[config.mk]
export PLATFORM = ihp-sg13g2
export DESIGN_NAME = rc_timer_flat
export DESIGN_NICKNAME = d
export VERILOG_FILES = /design/src/rtl/rc_pkg.sv /design/src/rtl/rc_timer_if.sv /design/src/rtl/rc_sync.sv /design/src/rtl/rc_timer.sv /design/src/flat_wrapper.sv
export SDC_FILE = /design/constraint.sdc
export NUM_CORES = 1
export LEC_CHECK = 0
export BUFFER_PORTS_ARGS = -buffer_cell sg13g2_buf_4
export CORE_UTILIZATION = 60
export DETAILED_ROUTE_END_ITERATION = 8
export GPL_ROUTABILITY_DRIVEN = 1
export GPL_TIMING_DRIVEN = 1
export PLACE_DENSITY_LB_ADDON = 0.05
export SLEW_MARGIN = 20
export SYNTH_ARGS = -nofsm -noshare
export SYNTH_HDL_FRONTEND = slang
export SYNTH_SLANG_ARGS = --single-unit
[constraint.sdc]
create_clock -name clk -period 5.89 [get_ports clk]
set_clock_uncertainty 0.15 [all_clocks]
set_input_delay 1.178 -clock clk [delete_from_list [all_inputs] [get_ports clk]]
set_output_delay 1.178 -clock clk [all_outputs]
set_load 0.01 [all_outputs]
[src/rtl/rc_pkg.sv]
// Shared types and constants for the ripple-counter timer slice.
// Latency: n/a (package only).
// Backpressure: n/a.
package rc_pkg;

    localparam int RC_W = 4;

    localparam logic [RC_W-1:0] RC_WRAP_HI = 4'hF;
    localparam logic [RC_W-1:0] RC_WRAP_LO = 4'h0;

    typedef enum logic [1:0] {
        IDLE = 2'd0,
        ARM  = 2'd1,
        RUN  = 2'd2,
        DONE = 2'd3
    } state_t;

    // Step between two consecutive captured samples; a healthy counter only moves by 0 or 1.
    function automatic logic [RC_W-1:0] rc_delta(input logic [RC_W-1:0] cur, input logic [RC_W-1:0] prev);
        return cur - prev;
    endfunction

endpackage

[src/rtl/rc_timer_if.sv]
// Request/status bundle between a timer client and rc_timer.
// Latency: n/a (wires only).
// Backpressure: none; start/ack are one-cycle requests, done is held until ack.
// Ports: start, target, ack (client -> timer); count, busy, done, err (timer -> client).
interface rc_timer_if #(
    parameter int CNT_W = 16
);
    logic             start;
    logic [CNT_W-1:0] target;
    logic             ack;
    logic [CNT_W-1:0] count;
    logic             busy;
    logic             done;
    logic             err;

    modport master (output start, output target, output ack,
                    input  count, input  busy,   input  done, input err);
    modport slave  (input  start, input  target, input  ack,
                    output count, output busy,   output done, output err);
endinterface

[src/rtl/rc_sync.sv]
// Two-stage capture of the ripple counter nibble plus a primed flag.
// Latency: rc_q -> rc_s 1 clk, rc_p 2 clk; primed rises on the 2nd clk after reset release.
// Backpressure: none.
// Ports: clk, rst, rc_q in; rc_s (latest sample), rc_p (previous sample), primed out.
module rc_sync
    import rc_pkg::*;
(
    input  logic            clk,
    input  logic            rst,
    input  logic [RC_W-1:0] rc_q,
    output logic [RC_W-1:0] rc_s,
    output logic [RC_W-1:0] rc_p,
    output logic            primed
);

    // rc_q moves on the falling edge, so it is settled half a period before each rising edge.
    logic warm;

    always_ff @(posedge clk or posedge rst) begin
        if (rst) begin
            rc_s   <= '0;
            rc_p   <= '0;
            warm   <= 1'b0;
            primed <= 1'b0;
        end else begin
            rc_s   <= rc_q;
            rc_p   <= rc_s;
            warm   <= 1'b1;
            primed <= warm;
        end
    end

endmodule

[src/rtl/rc_timer.sv]
// Extends the 4-bit ripple count to a wide count and runs a one-shot interval timer on it.
// Latency: rc_q -> count 2 clk; start -> busy 1 clk; start -> done max(target+1, 2) clk.
// Backpressure: start ignored unless idle; done held until ack.
// Ports: clk, rst (async, active high), rc_q (ripple counter nibble), bus (rc_timer_if.slave).
// Build option: RC_ERR_CHECK_EN enables the sticky err flag on illegal nibble steps.
module rc_timer
    import rc_pkg::*;
#(
    parameter int UPPER_W = 12
) (
    input  logic            clk,
    input  logic            rst,
    input  logic [RC_W-1:0] rc_q,
    rc_timer_if.slave       bus
);

    localparam int CNT_W = UPPER_W + RC_W;

    logic [RC_W-1:0]    rc_s;
    logic [RC_W-1:0]    rc_p;
    logic               primed;
    logic [UPPER_W-1:0] upper;
    logic [UPPER_W-1:0] upper_next;
    logic [CNT_W-1:0]   count_r;
    logic [CNT_W-1:0]   base;
    logic [CNT_W-1:0]   tgt;
    logic [CNT_W-1:0]   elapsed;
    logic               wrap;
    logic               start_ok;
    state_t             state;
    state_t             state_nxt;

    rc_sync u_sync (
        .clk    (clk),
        .rst    (rst),
        .rc_q   (rc_q),
        .rc_s   (rc_s),
        .rc_p   (rc_p),
        .primed (primed)
    );

    assign wrap       = primed && (rc_p == RC_WRAP_HI) && (rc_s == RC_WRAP_LO);
    assign upper_next = upper + UPPER_W'(wrap);
    // Modulo subtraction keeps intervals exact across a wrap of the wide count.
    assign elapsed    = count_r - base;
    assign start_ok   = (state == IDLE) && bus.start;

    always_ff @(posedge clk or posedge rst) begin
        if (rst) begin
            upper   <= '0;
            count_r <= '0;
            base    <= '0;
            tgt     <= '0;
            state   <= IDLE;
        end else begin
            upper   <= upper_next;
            count_r <= {upper_next, rc_s};
            if (start_ok) begin
                tgt <= bus.target;
            end
            if (state == ARM) begin
                base <= count_r;
            end
            state <= state_nxt;
        end
    end

    always_comb begin
        state_nxt = state;
        case (state)
            IDLE: if (bus.start) state_nxt = ARM;
            ARM:  state_nxt = RUN;
            RUN:  if (elapsed >= tgt) state_nxt = DONE;
            DONE: if (bus.ack) state_nxt = IDLE;
            default: state_nxt = IDLE;
        endcase
    end

    assign bus.count = count_r;
    assign bus.busy  = (state == ARM) || (state == RUN);
    assign bus.done  = (state == DONE);

`ifdef RC_ERR_CHECK_EN
    logic            err_r;
    logic [RC_W-1:0] delta;

    assign delta = rc_delta(rc_s, rc_p);

    // An accepted start clears the flag; the caller is expected to have seen it by then.
    always_ff @(posedge clk or posedge rst) begin
        if (rst) begin
            err_r <= 1'b0;
        end else if (start_ok) begin
            err_r <= 1'b0;
        end else if (primed && (delta > RC_W'(1))) begin
            err_r <= 1'b1;
        end
    end

    assign bus.err = err_r;
`else
    assign bus.err = 1'b0;
`endif

endmodule

[src/flat_wrapper.sv]
// flat-port wrapper written by rule: the top's interface ports become plain ports
module rc_timer_flat import rc_pkg::*;
#(
    parameter int UPPER_W = 12
)
  (clk, rst, rc_q, bus_start, bus_target, bus_ack, bus_count, bus_busy, bus_done, bus_err);
  rc_timer_if #(.CNT_W(16)) bus_i ();
  input  logic clk;
  input  logic rst;
  input  logic [RC_W-1:0] rc_q;
  input wire logic [$bits(bus_i.start)-1:0] bus_start;
  input wire logic [$bits(bus_i.target)-1:0] bus_target;
  input wire logic [$bits(bus_i.ack)-1:0] bus_ack;
  output wire logic [$bits(bus_i.count)-1:0] bus_count;
  output wire logic [$bits(bus_i.busy)-1:0] bus_busy;
  output wire logic [$bits(bus_i.done)-1:0] bus_done;
  output wire logic [$bits(bus_i.err)-1:0] bus_err;
  assign bus_i.start = bus_start;
  assign bus_i.target = bus_target;
  assign bus_i.ack = bus_ack;
  assign bus_count = bus_i.count;
  assign bus_busy = bus_i.busy;
  assign bus_done = bus_i.done;
  assign bus_err = bus_i.err;
  rc_timer #(.UPPER_W(UPPER_W)) u_core (.clk(clk), .rst(rst), .rc_q(rc_q), .bus(bus_i));
endmodule
; ---- Word level (Yosys, flattened, before mapping)
; Index checks and enable logic that the tools add are counted.
[word_totals]
input_bits = 24
out_inout_bits = 19
reg_bits = 72
[op_classes]
n_lt_le_gt_ge = 1
n_mux = 4
n_addsub = 2
eq_ne = 7
n_reduce_logical = 7
[ops]
columns = cell, n
row1 = $ge 16x16->1, 1
row2 = $sub 16x16->16, 1
row3 = $add 12x1->12, 1
row4 = $pmux 2 s4, 1
row5 = $mux 2, 3
row6 = $eq 2x2->1 const B, 2
row7 = $eq 4x4->1 const B, 1
row8 = $logic_not 4->1, 1
row9 = $ne 2x2->1 const B, 2
row10 = $logic_and 1x1->1, 3
row11 = $reduce_and 3->1, 1
row12 = $eq 2x1->1 const B, 1
row13 = $logic_not 2->1, 1
row14 = $ne 2x1->1 const B, 1
row15 = $logic_or 1x1->1, 1

; ---- Longest topological paths before layout
[logic_depth]
word_depth = 4
mapped_depth = 13
mapped_depth_nobuf = 13

; ---- Modules after synthesis
; From an unflattened synthesis, not the netlist that was laid out.
[unflattened]
hier_cells = 414
hier_area_um2 = 6616.9
[by_module_without_submodules]
columns = mod, area_per_inst_um2, cells_per_inst, instances
row1 = rc_timer, 6112.5, 402, 1
row2 = rc_sync, 504.4, 12, 1

; ---- Worst setup path before layout
; OpenSTA, ideal clock, no wires.
[synth_timing]
kind = flip-flop to flip-flop
start = reg, netlist name u_core.upper[2]
end = reg u_core.state[0]
setup_time_ns = 0.123
synth_period_minus_slack_ns = 2.451
arrival_ns = 2.178
path_stages_with_launch = 14
path_slack_ns = 3.439
n_path_buf = 0
cell_sequence = dfrbpq_1 > nor2b_1 > o21ai_1 > a221oi_1 > o21ai_1 > a221oi_1 > a221oi_1 > or4_2 > nand4_1 > nand4_1 > mux2_1 > nand4_1 > or4_1 > nand4_1
[synth_rtl]
columns = item, line
row1 = to (signal assigned), rc_timer.sv:64  ; state <= state_nxt;
row2 = to (decl), rc_timer.sv:30  ; state_t state;

; ---- Final worst setup path
[layout_timing]
start = reg u_core.count_r[1], in the netlist u_core.bus.count[1]
end = reg u_core.state[0]
[layout_between]
elab_chain_cells = 4
[layout_lines]
columns = item, line
row1 = from (decl), rc_timer.sv:24  ; logic [CNT_W-1:0] count_r;
row2 = from (signal assigned), rc_timer.sv:57  ; count_r <= {upper_next, rc_s};
row3 = $sub 16x16->16, rc_timer.sv:45  ; assign elapsed = count_r - base;
row4 = $ge 16x16->1, rc_timer.sv:73  ; RUN: if (elapsed >= tgt) state_nxt = DONE;
row5 = $ne 2x1->1 (no line), n/a
row6 = $reduce_and 3->1 (no line), n/a
; No other way between the ends.
; A chain may end at the register's enable or synchronous reset.

==> flow_summary.yaml <==
status:
  status: "finished clean"
timing:
  fin_crit_sh: 0.484
  rsz0062_at_grt: "false"
  tightest_slew_ns: 0.354
  setup_viol: 0
  fin_setup_tns_ns: 0
  max_slew_margin: 0.859
  slew_violations: 0
  drv_fanout: 0
  fin_crit_ns: 2.85
  fmax_mhz: 351
  hold_viol_final: 0
critical_path:
  criticalPathCategory: "register to register"
  crit_chain: "nand2b_1 -> a221oi_1 -> nor2_2 -> o21ai_1 -> a221oi_1 -> a221oi_1 -> or4_1 -> and3_2 -> xnor2_1 -> nand3_1 -> o21ai_1 -> or4_1 -> nand4_1"
  worstSetupEndpointType: "register"
  cp.required_ns: 5.85
  arrival_ns: 2.81
  startpoint_type: "register"
  rrSetupSlack_ns: 3.04
  crit_path_max_fanout: 6
  cp_slowest_cell: "a221oi_1"
  critPathMaxStageDelay_ns: 0.34
  cpMostUsedCell: "a221oi_1"
logic_synthesis:
  synth_area_leaders: "dfrbpq_1 (47%), mux2_1 (8.0%), xnor2_1 (5.4%), o21ai_1 (5.3%), nand2_1 (4.6%)"
  synth_area_sq_mm: 0.00586
  synth_comb_area_leader: "simple AND/OR/NAND/NOR gates"
  seq_area_frac_synth: 0.468
  synth_common_cells: "dfrbpq_1 (56), nand2_1 (37), o21ai_1 (34)"
  syn_nets: 380
  yosysUniqueCellTypes: 33
  synth_top_area_share: 0.468
  synthFlopType: "dfrbpq_1"
  ys_warn_count: 1
  synth_xor_area_frac: 0.0792
  yosysMostFrequentCell: "dfrbpq_1"
  yosys.area.top_type: "dfrbpq_1"
  synth-seq-cells: 56
  syn-instance-count: 356
  synth_compound_area_frac: 0.117
  synthMuxAreaShare: 0.0839
  syn_area_per_cell_sq_um: 16.5
  synth-simple-area-share: 0.224
cts:
  root_buffer: "buf_4"
  path_clk_slew_ns: 0.05
  ctsHoldBuffers: 0
  htree_levels: 3
  ctsResizeCount: 0
  clock_path_buffers: 2
  cts.sinks: 56
  clk_latency_ns: 0.24
  post-cts-setup-buffers: 0
  cts_buffers: 9
  cts_tree: "built"
route:
  drt-vias-per-instance: 6.28
  finalWirelength_mm: 9.49
  drt-wirelength-per-cell_microns: 22.9
  wl_metal3_mm: 4.29
  drt_iter0_drc: 198
  dr.pass1.iters: 4
  drc_errors: 0
  vias: 2605
  route.metal4.wl_microns: 108
  ant_nets: 0
  metal2Wirelength_mm: 5.09
power_and_ir_drop:
  power_density_mw_per_mm2: 177
  max-vdd-ir-drop_v: 0.00168
  cellLeakagePower_nw: 207
cells_and_area:
  diodes: 0
  utilization: 0.716
  multiInputGateArea_sq_mm: 0.00295
  n_fill_cell: 433
  fin_nets: 441
  seq_area_sq_mm: 0.00274
  layout-drive-gt1-share: 0.135
  area_delta_synth_final_pct: 13.5
floorplan:
  row_count: 25
  taps: 0
  die_height_microns: 134
  pin_count: 43
  die-width_microns: 134
  die_area_sq_mm: 0.0179
  core_area_sq_mm: 0.00930
  floorplan.initialDensity: 0.630
place:
  dpl.hpwl_mm: 7.59
  gp_congestion: 0.515
  portBuffers: 41
worst_hold_path:
  hold_class: "register to register"
global_route:
  antenna_found_initial: 0
  grt_max_degree: 9
  grt_pass1_wl_mm: 15.9
  grt_pass1_vias: 2655
  overflow: 0
  grtUsageTotal: 0.0773
flow_run:
  maxCapViolCount: 0
==> metrics by stage <==
| step | total power [mW] | hold slack [ns] | instance area (sq um) | setup WS [ns] | std cells |
|---|---|---|---|---|---|
| 3_5_place_dp | 1.05 | 0.0377 | 6520 | 3.06 | 406 |
| 6_report | 1.18 | 0.0493 | 6650 | 3.04 | 415 |
| 3_3_place_gp | 1.04 | 0.0356 | 6520 | 3.24 | 406 |
| 5_1_grt | 1.25 | 0.0603 | 6650 | 2.68 | 415 |
| 2_1_floorplan | 0.959 | 0.0336 | 5860 | 3.37 | 356 |
| 4_1_cts | 1.19 | 0.0513 | 6650 | 3.06 | 415 |
==> final timing paths <==
path                                      from                   end  cells after the start
max                        u_core.bus.count[1]       u_core.state[0]                     13
min                         u_core.u_sync.warm  u_core.u_sync.primed                      0
max reg2reg                u_core.bus.count[1]       u_core.state[0]                     13
min reg2reg                 u_core.u_sync.warm  u_core.u_sync.primed                      0
max in group asynchronous                  rst       u_core.upper[8]                      5
min in group asynchronous                  rst       u_core.state[1]                      2
==> registers in the layout, summed over array words and instances, names as in the netlist <==
register	count
u_core.u_sync.primed	1
u_core.state	2
u_core.tgt	16
u_core.u_sync.warm	1
u_core.bus.count	5
u_core.base	16
u_core.u_sync.rc_s	4
u_core.upper	11
==> per-layer routing <==
| layer | GRT usage | part of all wire | vias to the layer above |
|---|---|---|---|
| Metal1 | - | - | 1407 |
| Metal2 | 0.192 | 0.54 | 1183 |
| Metal3 | 0.125 | 0.45 | 15 |
| Metal4 | 0 | 0.011 | 0 |
| Metal5 | 0 | 0 | - |
==> cell families (layout without fill, tap and decap cells) <==
logic type      count (synthesis)  in the layout
simple gates                  147            147
compound gates                 66             66
flops                          56             56
xor+xnor                       32             32
mux                            27             27
buf+inv                        26             85
other cells                     2              2
==> critical path, delay by kind of cell, from the launching register on <==
| family | cells | cell delay [ns] |
|---|---|---|
| simple gates | 7 | 0.92 |
| flops | 1 | 0.24 |
| compound gates | 5 | 1.24 |
| xor+xnor | 1 | 0.18 |
==> cell type report <==
class | count | share of cell area
Inverter | 21 | 0.0172
Timing Repair Buffer | 55 | 0.105
Tie cell | 2 | 0.00218
Multi-Input combinational cell | 272 | 0.444
Sequential cell | 56 | 0.412
Clock buffer | 9 | 0.0196
==> power breakdown <==
| part | internal (mW) | switching [mW] |
|---|---|---|
| Combinational | 0.191 | 0.184 |
| Clock | 0.0564 | 0.0773 |
| Sequential | 0.620 | 0.0510 |
==> cell usage in the layout (no fill, tap or decap), types with 10 or more instances in the layout <==
cell,Yosys,final
nand2_1,37,37
nand4_1,11,11
nor2_1,27,27
a21oi_1,11,11
buf_1,5,14
mux2_1,26,26
xnor2_1,22,22
o21ai_1,34,34
nand2b_1,13,13
nor2b_1,13,13
dfrbpq_1,56,56
xor2_1,10,10
buf_4,0,50
a221oi_1,11,11
inv_1,21,21
No activity file was read; power rests on OpenSTA's default activity.
